## src/rtl/alu_seq_pkg.sv

```systemverilog
// alu_seq_pkg: shared state encoding, ALU opcode values and index helpers
// for the ALU bus sequencer.
package alu_seq_pkg;

  typedef enum logic [2:0] {
    IDLE   = 3'd0,
    LOAD_A = 3'd1,
    LOAD_B = 3'd2,
    EXEC   = 3'd3,
    TURN   = 3'd4,
    WRITE  = 3'd5,
    DONE   = 3'd6,
    ERR    = 3'd7
  } state_t;

  typedef enum logic [2:0] {
    OP_ADD = 3'd0,
    OP_SUB = 3'd1,
    OP_AND = 3'd2,
    OP_OR  = 3'd3,
    OP_XOR = 3'd4,
    OP_NOT = 3'd5,
    OP_SHL = 3'd6,
    OP_SHR = 3'd7
  } alu_op_e;

  // True when a register index addresses an existing general register.
  function automatic logic idx_in_range(input int unsigned idx,
                                        input int unsigned num_regs);
    return idx < num_regs;
  endfunction

endpackage

```

## src/rtl/alu_bus_sequencer_if.sv

```systemverilog
// alu_bus_sequencer_if: command handshake plus Bus drive/load strobes between
// the instruction decoder, the sequencer and the register file / ALU.
// master = decoder/datapath side, slave = sequencer side.
interface alu_bus_sequencer_if #(
  parameter int NumRegs  = 4,
  parameter int IdxWidth = 4,
  parameter int OpWidth  = 3
);

  logic                CmdValid;
  logic                CmdReady;
  logic [IdxWidth-1:0] CmdSrcA;
  logic [IdxWidth-1:0] CmdSrcB;
  logic [IdxWidth-1:0] CmdDst;
  logic [OpWidth-1:0]  CmdOp;

  logic [NumRegs-1:0]  RegOutSel;
  logic [NumRegs-1:0]  RegInSel;
  logic                AluAIn;
  logic                AluBIn;
  logic                AluOut;
  logic [OpWidth-1:0]  AluOp;
  logic                Done;
  logic                Err;

  modport master (
    output CmdValid, CmdSrcA, CmdSrcB, CmdDst, CmdOp,
    input  CmdReady, RegOutSel, RegInSel, AluAIn, AluBIn, AluOut, AluOp,
           Done, Err
  );

  modport slave (
    input  CmdValid, CmdSrcA, CmdSrcB, CmdDst, CmdOp,
    output CmdReady, RegOutSel, RegInSel, AluAIn, AluBIn, AluOut, AluOp,
           Done, Err
  );

endinterface

```

## src/rtl/idx_onehot_decoder.sv

```systemverilog
// idx_onehot_decoder: binary register index to one-hot select with enable.
// Indices at or beyond NumRegs decode to all zeros, so a bad index can never
// produce a strobe.
module idx_onehot_decoder #(
  parameter int IdxWidth = 4,
  parameter int NumRegs  = 4
) (
  input  logic [IdxWidth-1:0] idx,
  input  logic                en,
  output logic [NumRegs-1:0]  onehot
);

  // Compare the index against every register slot.
  always_comb begin
    onehot = '0;
    for (int unsigned i = 0; i < NumRegs; i++) begin
      if (en && (32'(idx) == i)) begin
        onehot[i] = 1'b1;
      end
    end
  end

endmodule

```

## src/rtl/alu_bus_sequencer.sv

```systemverilog
// alu_bus_sequencer: multi-cycle controller running one ALU operation over the
// shared Bus: drive SrcA into operand A, SrcB into operand B, wait ExecCycles,
// then drive the ALU result into Dst. All outputs are registered.
// Optional macro BUS_TURNAROUND_EN inserts an idle TURN cycle after LOAD_A and
// another before WRITE.
module alu_bus_sequencer
  import alu_seq_pkg::*;
#(
  parameter int NumRegs    = 4,
  parameter int IdxWidth   = 4,
  parameter int OpWidth    = 3,
  parameter int ExecCycles = 1
) (
  input logic                Clk,
  input logic                Rst,
  alu_bus_sequencer_if.slave bus
);

  // Counter preload: EXEC lasts ExecCycles cycles, leaving when the count is 0.
  localparam logic [3:0] ExecLoad = (ExecCycles > 0) ? 4'(ExecCycles - 1) : 4'd0;

`ifdef BUS_TURNAROUND_EN
  localparam state_t AfterLoadA = TURN;
  localparam state_t PreWrite   = TURN;
`else
  localparam state_t AfterLoadA = LOAD_B;
  localparam state_t PreWrite   = WRITE;
`endif

  state_t              state;
  state_t              state_next;
  logic [IdxWidth-1:0] src_a_q, src_b_q, dst_q;
  logic [IdxWidth-1:0] src_a_n, src_b_n, dst_n;
  logic [OpWidth-1:0]  op_q, op_n;
  logic [3:0]          exec_cnt, exec_cnt_n;
  logic                cmd_ok;

  logic [IdxWidth-1:0] out_idx;
  logic                out_en;
  logic                in_en;
  logic [NumRegs-1:0]  out_dec;
  logic [NumRegs-1:0]  in_dec;

  logic                cmd_ready_q;
  logic [NumRegs-1:0]  reg_out_q;
  logic [NumRegs-1:0]  reg_in_q;
  logic                alu_a_in_q;
  logic                alu_b_in_q;
  logic                alu_out_q;
  logic                done_q;
  logic                err_q;

`ifdef BUS_TURNAROUND_EN
  // The single TURN state is shared; this flag records whether it precedes
  // LOAD_B (clear) or WRITE (set).
  logic turn_late;

  // Remember which TURN occurrence is being entered.
  always_ff @(posedge Clk) begin
    if (Rst) begin
      turn_late <= 1'b0;
    end else begin
      turn_late <= (state_next == TURN) && (state != LOAD_A);
    end
  end
`endif

  // Every captured index must address an existing register.
  always_comb begin
    cmd_ok = idx_in_range(32'(bus.CmdSrcA), NumRegs) &&
             idx_in_range(32'(bus.CmdSrcB), NumRegs) &&
             idx_in_range(32'(bus.CmdDst),  NumRegs);
  end

  // Next-state, command capture and EXEC counter logic.
  always_comb begin
    state_next = state;
    src_a_n    = src_a_q;
    src_b_n    = src_b_q;
    dst_n      = dst_q;
    op_n       = op_q;
    exec_cnt_n = exec_cnt;
    case (state)
      IDLE: begin
        if (bus.CmdValid) begin
          src_a_n    = bus.CmdSrcA;
          src_b_n    = bus.CmdSrcB;
          dst_n      = bus.CmdDst;
          op_n       = bus.CmdOp;
          state_next = cmd_ok ? LOAD_A : ERR;
        end
      end
      LOAD_A: state_next = AfterLoadA;
      LOAD_B: begin
        if (ExecCycles == 0) begin
          state_next = PreWrite;
        end else begin
          state_next = EXEC;
          exec_cnt_n = ExecLoad;
        end
      end
      EXEC: begin
        if (exec_cnt == '0) begin
          state_next = PreWrite;
        end else begin
          exec_cnt_n = exec_cnt - 4'd1;
        end
      end
`ifdef BUS_TURNAROUND_EN
      TURN:   state_next = turn_late ? WRITE : LOAD_B;
`endif
      WRITE:  state_next = DONE;
      DONE:   state_next = IDLE;
      ERR:    state_next = IDLE;
      default: state_next = IDLE;
    endcase
  end

  // Strobes are decoded from the next state so they register in the same
  // edge that enters it; on accept the indices come straight from the command.
  always_comb begin
    out_idx = (state_next == LOAD_A) ? src_a_n : src_b_n;
    out_en  = (state_next == LOAD_A) || (state_next == LOAD_B);
    in_en   = (state_next == WRITE);
  end

  idx_onehot_decoder #(
    .IdxWidth (IdxWidth),
    .NumRegs  (NumRegs)
  ) u_out_dec (
    .idx    (out_idx),
    .en     (out_en),
    .onehot (out_dec)
  );

  idx_onehot_decoder #(
    .IdxWidth (IdxWidth),
    .NumRegs  (NumRegs)
  ) u_in_dec (
    .idx    (dst_n),
    .en     (in_en),
    .onehot (in_dec)
  );

  // State, captured command fields and EXEC counter.
  always_ff @(posedge Clk) begin
    if (Rst) begin
      state    <= IDLE;
      src_a_q  <= '0;
      src_b_q  <= '0;
      dst_q    <= '0;
      op_q     <= '0;
      exec_cnt <= '0;
    end else begin
      state    <= state_next;
      src_a_q  <= src_a_n;
      src_b_q  <= src_b_n;
      dst_q    <= dst_n;
      op_q     <= op_n;
      exec_cnt <= exec_cnt_n;
    end
  end

  // Registered Moore outputs; reset leaves the Bus undriven and idle.
  always_ff @(posedge Clk) begin
    if (Rst) begin
      cmd_ready_q <= 1'b1;
      reg_out_q   <= '0;
      reg_in_q    <= '0;
      alu_a_in_q  <= 1'b0;
      alu_b_in_q  <= 1'b0;
      alu_out_q   <= 1'b0;
      done_q      <= 1'b0;
      err_q       <= 1'b0;
    end else begin
      cmd_ready_q <= (state_next == IDLE);
      reg_out_q   <= out_dec;
      reg_in_q    <= in_dec;
      alu_a_in_q  <= (state_next == LOAD_A);
      alu_b_in_q  <= (state_next == LOAD_B);
      alu_out_q   <= (state_next == WRITE);
      done_q      <= (state_next == DONE);
      err_q       <= (state_next == ERR);
    end
  end

  assign bus.CmdReady  = cmd_ready_q;
  assign bus.RegOutSel = reg_out_q;
  assign bus.RegInSel  = reg_in_q;
  assign bus.AluAIn    = alu_a_in_q;
  assign bus.AluBIn    = alu_b_in_q;
  assign bus.AluOut    = alu_out_q;
  assign bus.AluOp     = op_q;
  assign bus.Done      = done_q;
  assign bus.Err       = err_q;

endmodule

```

## src/flat_wrapper.sv

```systemverilog
// flat-port wrapper written by rule: the top's interface ports become plain ports
module alu_bus_sequencer_flat import alu_seq_pkg::*;
#(
  parameter int NumRegs    = 4,
  parameter int IdxWidth   = 4,
  parameter int OpWidth    = 3,
  parameter int ExecCycles = 1
)
  (Clk, Rst, bus_CmdValid, bus_CmdSrcA, bus_CmdSrcB, bus_CmdDst, bus_CmdOp, bus_CmdReady, bus_RegOutSel, bus_RegInSel, bus_AluAIn, bus_AluBIn, bus_AluOut, bus_AluOp, bus_Done, bus_Err);
  alu_bus_sequencer_if #(.NumRegs(NumRegs), .IdxWidth(IdxWidth), .OpWidth(OpWidth)) bus_i ();
  input logic Clk;
  input logic Rst;
  input wire logic [$bits(bus_i.CmdValid)-1:0] bus_CmdValid;
  input wire logic [$bits(bus_i.CmdSrcA)-1:0] bus_CmdSrcA;
  input wire logic [$bits(bus_i.CmdSrcB)-1:0] bus_CmdSrcB;
  input wire logic [$bits(bus_i.CmdDst)-1:0] bus_CmdDst;
  input wire logic [$bits(bus_i.CmdOp)-1:0] bus_CmdOp;
  output wire logic [$bits(bus_i.CmdReady)-1:0] bus_CmdReady;
  output wire logic [$bits(bus_i.RegOutSel)-1:0] bus_RegOutSel;
  output wire logic [$bits(bus_i.RegInSel)-1:0] bus_RegInSel;
  output wire logic [$bits(bus_i.AluAIn)-1:0] bus_AluAIn;
  output wire logic [$bits(bus_i.AluBIn)-1:0] bus_AluBIn;
  output wire logic [$bits(bus_i.AluOut)-1:0] bus_AluOut;
  output wire logic [$bits(bus_i.AluOp)-1:0] bus_AluOp;
  output wire logic [$bits(bus_i.Done)-1:0] bus_Done;
  output wire logic [$bits(bus_i.Err)-1:0] bus_Err;
  assign bus_i.CmdValid = bus_CmdValid;
  assign bus_i.CmdSrcA = bus_CmdSrcA;
  assign bus_i.CmdSrcB = bus_CmdSrcB;
  assign bus_i.CmdDst = bus_CmdDst;
  assign bus_i.CmdOp = bus_CmdOp;
  assign bus_CmdReady = bus_i.CmdReady;
  assign bus_RegOutSel = bus_i.RegOutSel;
  assign bus_RegInSel = bus_i.RegInSel;
  assign bus_AluAIn = bus_i.AluAIn;
  assign bus_AluBIn = bus_i.AluBIn;
  assign bus_AluOut = bus_i.AluOut;
  assign bus_AluOp = bus_i.AluOp;
  assign bus_Done = bus_i.Done;
  assign bus_Err = bus_i.Err;
  alu_bus_sequencer #(.NumRegs(NumRegs), .IdxWidth(IdxWidth), .OpWidth(OpWidth), .ExecCycles(ExecCycles)) u_core (.Clk(Clk), .Rst(Rst), .bus(bus_i));
endmodule
```

## config.mk

```make
export PLATFORM = ihp-sg13g2
export DESIGN_NAME = alu_bus_sequencer_flat
export DESIGN_NICKNAME = d
export VERILOG_FILES = /design/src/rtl/alu_seq_pkg.sv /design/src/rtl/alu_bus_sequencer_if.sv /design/src/rtl/idx_onehot_decoder.sv /design/src/rtl/alu_bus_sequencer.sv /design/src/flat_wrapper.sv
export SDC_FILE = /design/constraint.sdc
export NUM_CORES = 1
export LEC_CHECK = 0
export BUFFER_PORTS_ARGS = -buffer_cell sg13g2_buf_2
export CAP_MARGIN = 20
export CORE_UTILIZATION = 45
export CTS_CLUSTER_SIZE = 8
export DETAILED_ROUTE_END_ITERATION = 8
export MAX_ROUTING_LAYER = Metal4
export PLACE_DENSITY = 0.76
export SLEW_MARGIN = 0
export SYNTH_ARGS = -nofsm -noshare
export SYNTH_HDL_FRONTEND = slang
export SYNTH_HIERARCHICAL = 1
export SYNTH_SLANG_ARGS = --single-unit
```

## constraint.sdc

```tcl
create_clock -name Clk -period 1.15 [get_ports Clk]
set_input_delay 0.23 -clock Clk [delete_from_list [all_inputs] [get_ports Clk]]
set_output_delay 0.23 -clock Clk [all_outputs]
set_load 0.01 [all_outputs]
```

==> run metrics <==
Reg clk slew, reported paths=0.04 ns; clk_skew=0.00329 ns; fmax=881 MHz; Seq cells post-synth=32; number of global-route vias before repair=1309; post-synthesis cell area=2720 um2; hold slack=0.177 ns; top cells by count, synth=dfrbpq_1, a21oi_1, nor2b_1; Crit Reg-Reg Endpoint=u_core/bus.RegOutSel[1]$_SDFF_PP0_; Leakage=150 nW; RSZ-0062 raised after global routing=true; Initial Util=46.5%; Die H=113 um; Hold Crit Depth=2; Mapped Cells=144; die area=12700 um2; Clock Tree Buf Depth=2; startpoint types=flip-flop; pin count of the biggest net entering global routing=9; Avg Inst Size Synth=18.9 um2; n_taps=0; I/O pin cnt=35; ant diodes=0; first-pass GRT wire length=7500 um; clock tree from TritonCTS=done; Slew HR=89.5%; area leader, netlist=dfrbpq_1; reg2reg path depth=5; Hold Buf Count CTS=0; Final Cycle Share=98.7%; Final Setup Violations=0; GP Congestion=0.616; reg2reg start=u_core/state[1]$_SDFF_PP0_; register area share after synthesis=57.7%; PortBufs=34; all-layer global routing usage=7.75%; Wirelength per Cell=19.7 um; power consumption=0.00267 W; Layout fillers=313; TritonCTS Buffers=9; overall routed net length=4750 um; P_int=0.00216 W; Hold Vio Cnt, Final=0; clock latency on the worst-skew pair=0.22 ns; Routed Antenna Nets=0; Combinational Power Share=18.5%; CP Class=flip-flop to flip-flop; initial antenna violation count=0; Clock Power Share=19.7%; Vias=1217; post-synth cell types=25; most common cell in the netlist=dfrbpq_1; Pins Over Slew Limit=0; DRT iter0 DRCs=60; htree depth=3; maximum vdd drop=3850 uV; area share of the largest cell type after synthesis=57.7%; Reg power frac=61.8%; Sink Count=32; Residual DRC=0; DRT Pass-1 Iters=4; Synth area leaders=dfrbpq_1, mux2_1, a21oi_1; status=finished, final reports clean; FF+latch area=1570 um2; min Tclk post-route=1.13 ns; Setup TNS=0 ns; Worst setup EP type=flip-flop; Site Rows=20; switching share of total power=19.3%; dominant synthesized flop cell=dfrbpq_1; area grow syn2layout=36.0%; dpl hpwl=3540 um; max-fanout violation count=0; worst min-delay path category=input pin to flip-flop; Nets=261; core area=5840 um2; Ys Warns=6; Critical Path RT=1.25 ns; root buffer cell=buf_4; switching power=0.000516 W; hold endpoint=u_core/state[0]$_SDFF_PP0_; worst-margin pin slew=0.263 ns; Worst R2R Setup Slack=0.02 ns; Vias/cell=5.05; hold_sp=Rst; GR Overflow Total=0; chip width=113 um; Multi-input gate area=1130 um2; pwr/cell area=724 nW/um2; WP data arrival=1.23 ns; Max Cap Violations=0; CP max FO=7; share of cells above drive strength 1=29.9%
[cell families (layout without fill, tap and decap cells)]
logic type	count (synthesis)	count (layout)	synth area share, %
and+or+nand+nor	67	67	23.1
DFF	32	32	57.7
AOI/OAI and AO/OA	20	20	7.15
buffers and inverters	14	80	5.08
muxes	10	10	6.68
other	1	32	0.267
[sequential cells by signal, indices dropped and copies added (netlist names), 3 cells and up]
signal	count
u_core/bus.AluOp	3
u_core/bus.RegInSel	4
u_core/bus.RegOutSel	4
u_core/dst_q	4
u_core/exec_cnt	4
u_core/src_b_q	4
u_core/state	3
[stage by stage]
stage	cells	instance area [um2]	worst slack (ns)	utilization, %
2_1_floorplan	175	2940	-0.0974	-
3_3_place_gp	231	3390	-0.142	58.0
3_5_place_dp	231	3390	-0.204	58.0
4_1_cts	240	3530	0.00224	60.4
5_1_grt	241	3690	-0.0813	63.2
6_report	241	3690	0.0150	63.2
[what timing repair did]
item,CTS,global route
setup buffers,0,1
hold endpoints to repair,0,0
endpoints found under the setup margin,1,8
resized for setup,1,24
pin swaps,0,6
[layout make-up]
cell class / instances / area share, %
Sequential cell: 32 / 42.5
Multi-Input combinational cell: 97 / 30.6
Timing Repair Buffer: 65 / 16.2
Tie cell: 32 / 6.29
Clock buffer: 9 / 3.54
Inverter: 6 / 0.933
[placed cells by master, fill, tap and decap left out, types with 7 or more instances in the layout]
master and instances:
buf_2 35, nor4_2 9, a21oi_1 14, mux2_1 7
buf_4 10, tiehi 32, buf_1 27, nor2_1 7
dfrbpq_1 30, nor2b_1 12, nand2_1 10
[power groups by stage]
stage	Sequential, W	Combinational (W)	Clock (W)
6_report	0.00165	0.000496	0.000527
5_1_grt	0.00166	0.000545	0.000603
4_1_cts	0.00165	0.000443	0.000548
3_5_place_dp	0.00167	0.000437	0
3_3_place_gp	0.00166	0.000433	0
2_1_floorplan	0.00167	0.000309	0
[per-layer routing]
metal	up-vias	routed length (um)	track usage, %
Metal5	-	0	-
Metal1	681	-	-
Metal2	523	2570	14.1
Metal3	13	2110	8.83
Metal4	0	66	0
[worst max-delay path: stages, from the launching register on]
cell	delay, ns
dfrbpq_2	0.20
nor4_2	0.17
buf_8	0.13
mux2_2	0.22
nor4_2	0.16
nor2b_2	0.13
[how the worst max path moves through the flow]
stage | start | endpoint | slack (ns) | depth (start not counted)
after floorplan | u_core/state[1]$_SDFF_PP0_ | u_core/bus.RegOutSel[2]$_SDFF_PP0_ | -0.1 | 7
after global placement | bus_CmdSrcB[2] | u_core/bus.RegOutSel[2]$_SDFF_PP0_ | -0.14 | 9
after detailed placement | bus_CmdSrcB[2] | u_core/bus.RegOutSel[1]$_SDFF_PP0_ | -0.20 | 8
after CTS | u_core/state[2]$_SDFF_PP0_ | u_core/bus.RegInSel[2]$_SDFF_PP0_ | 0.002 | 6
after global routing | bus_CmdSrcA[3] | u_core/bus.RegOutSel[2]$_SDFF_PP0_ | -0.08 | 9
final | u_core/state[1]$_SDFF_PP0_ | u_core/bus.RegOutSel[1]$_SDFF_PP0_ | 0.02 | 5
No activity file was read; power rests on OpenSTA's default activity.
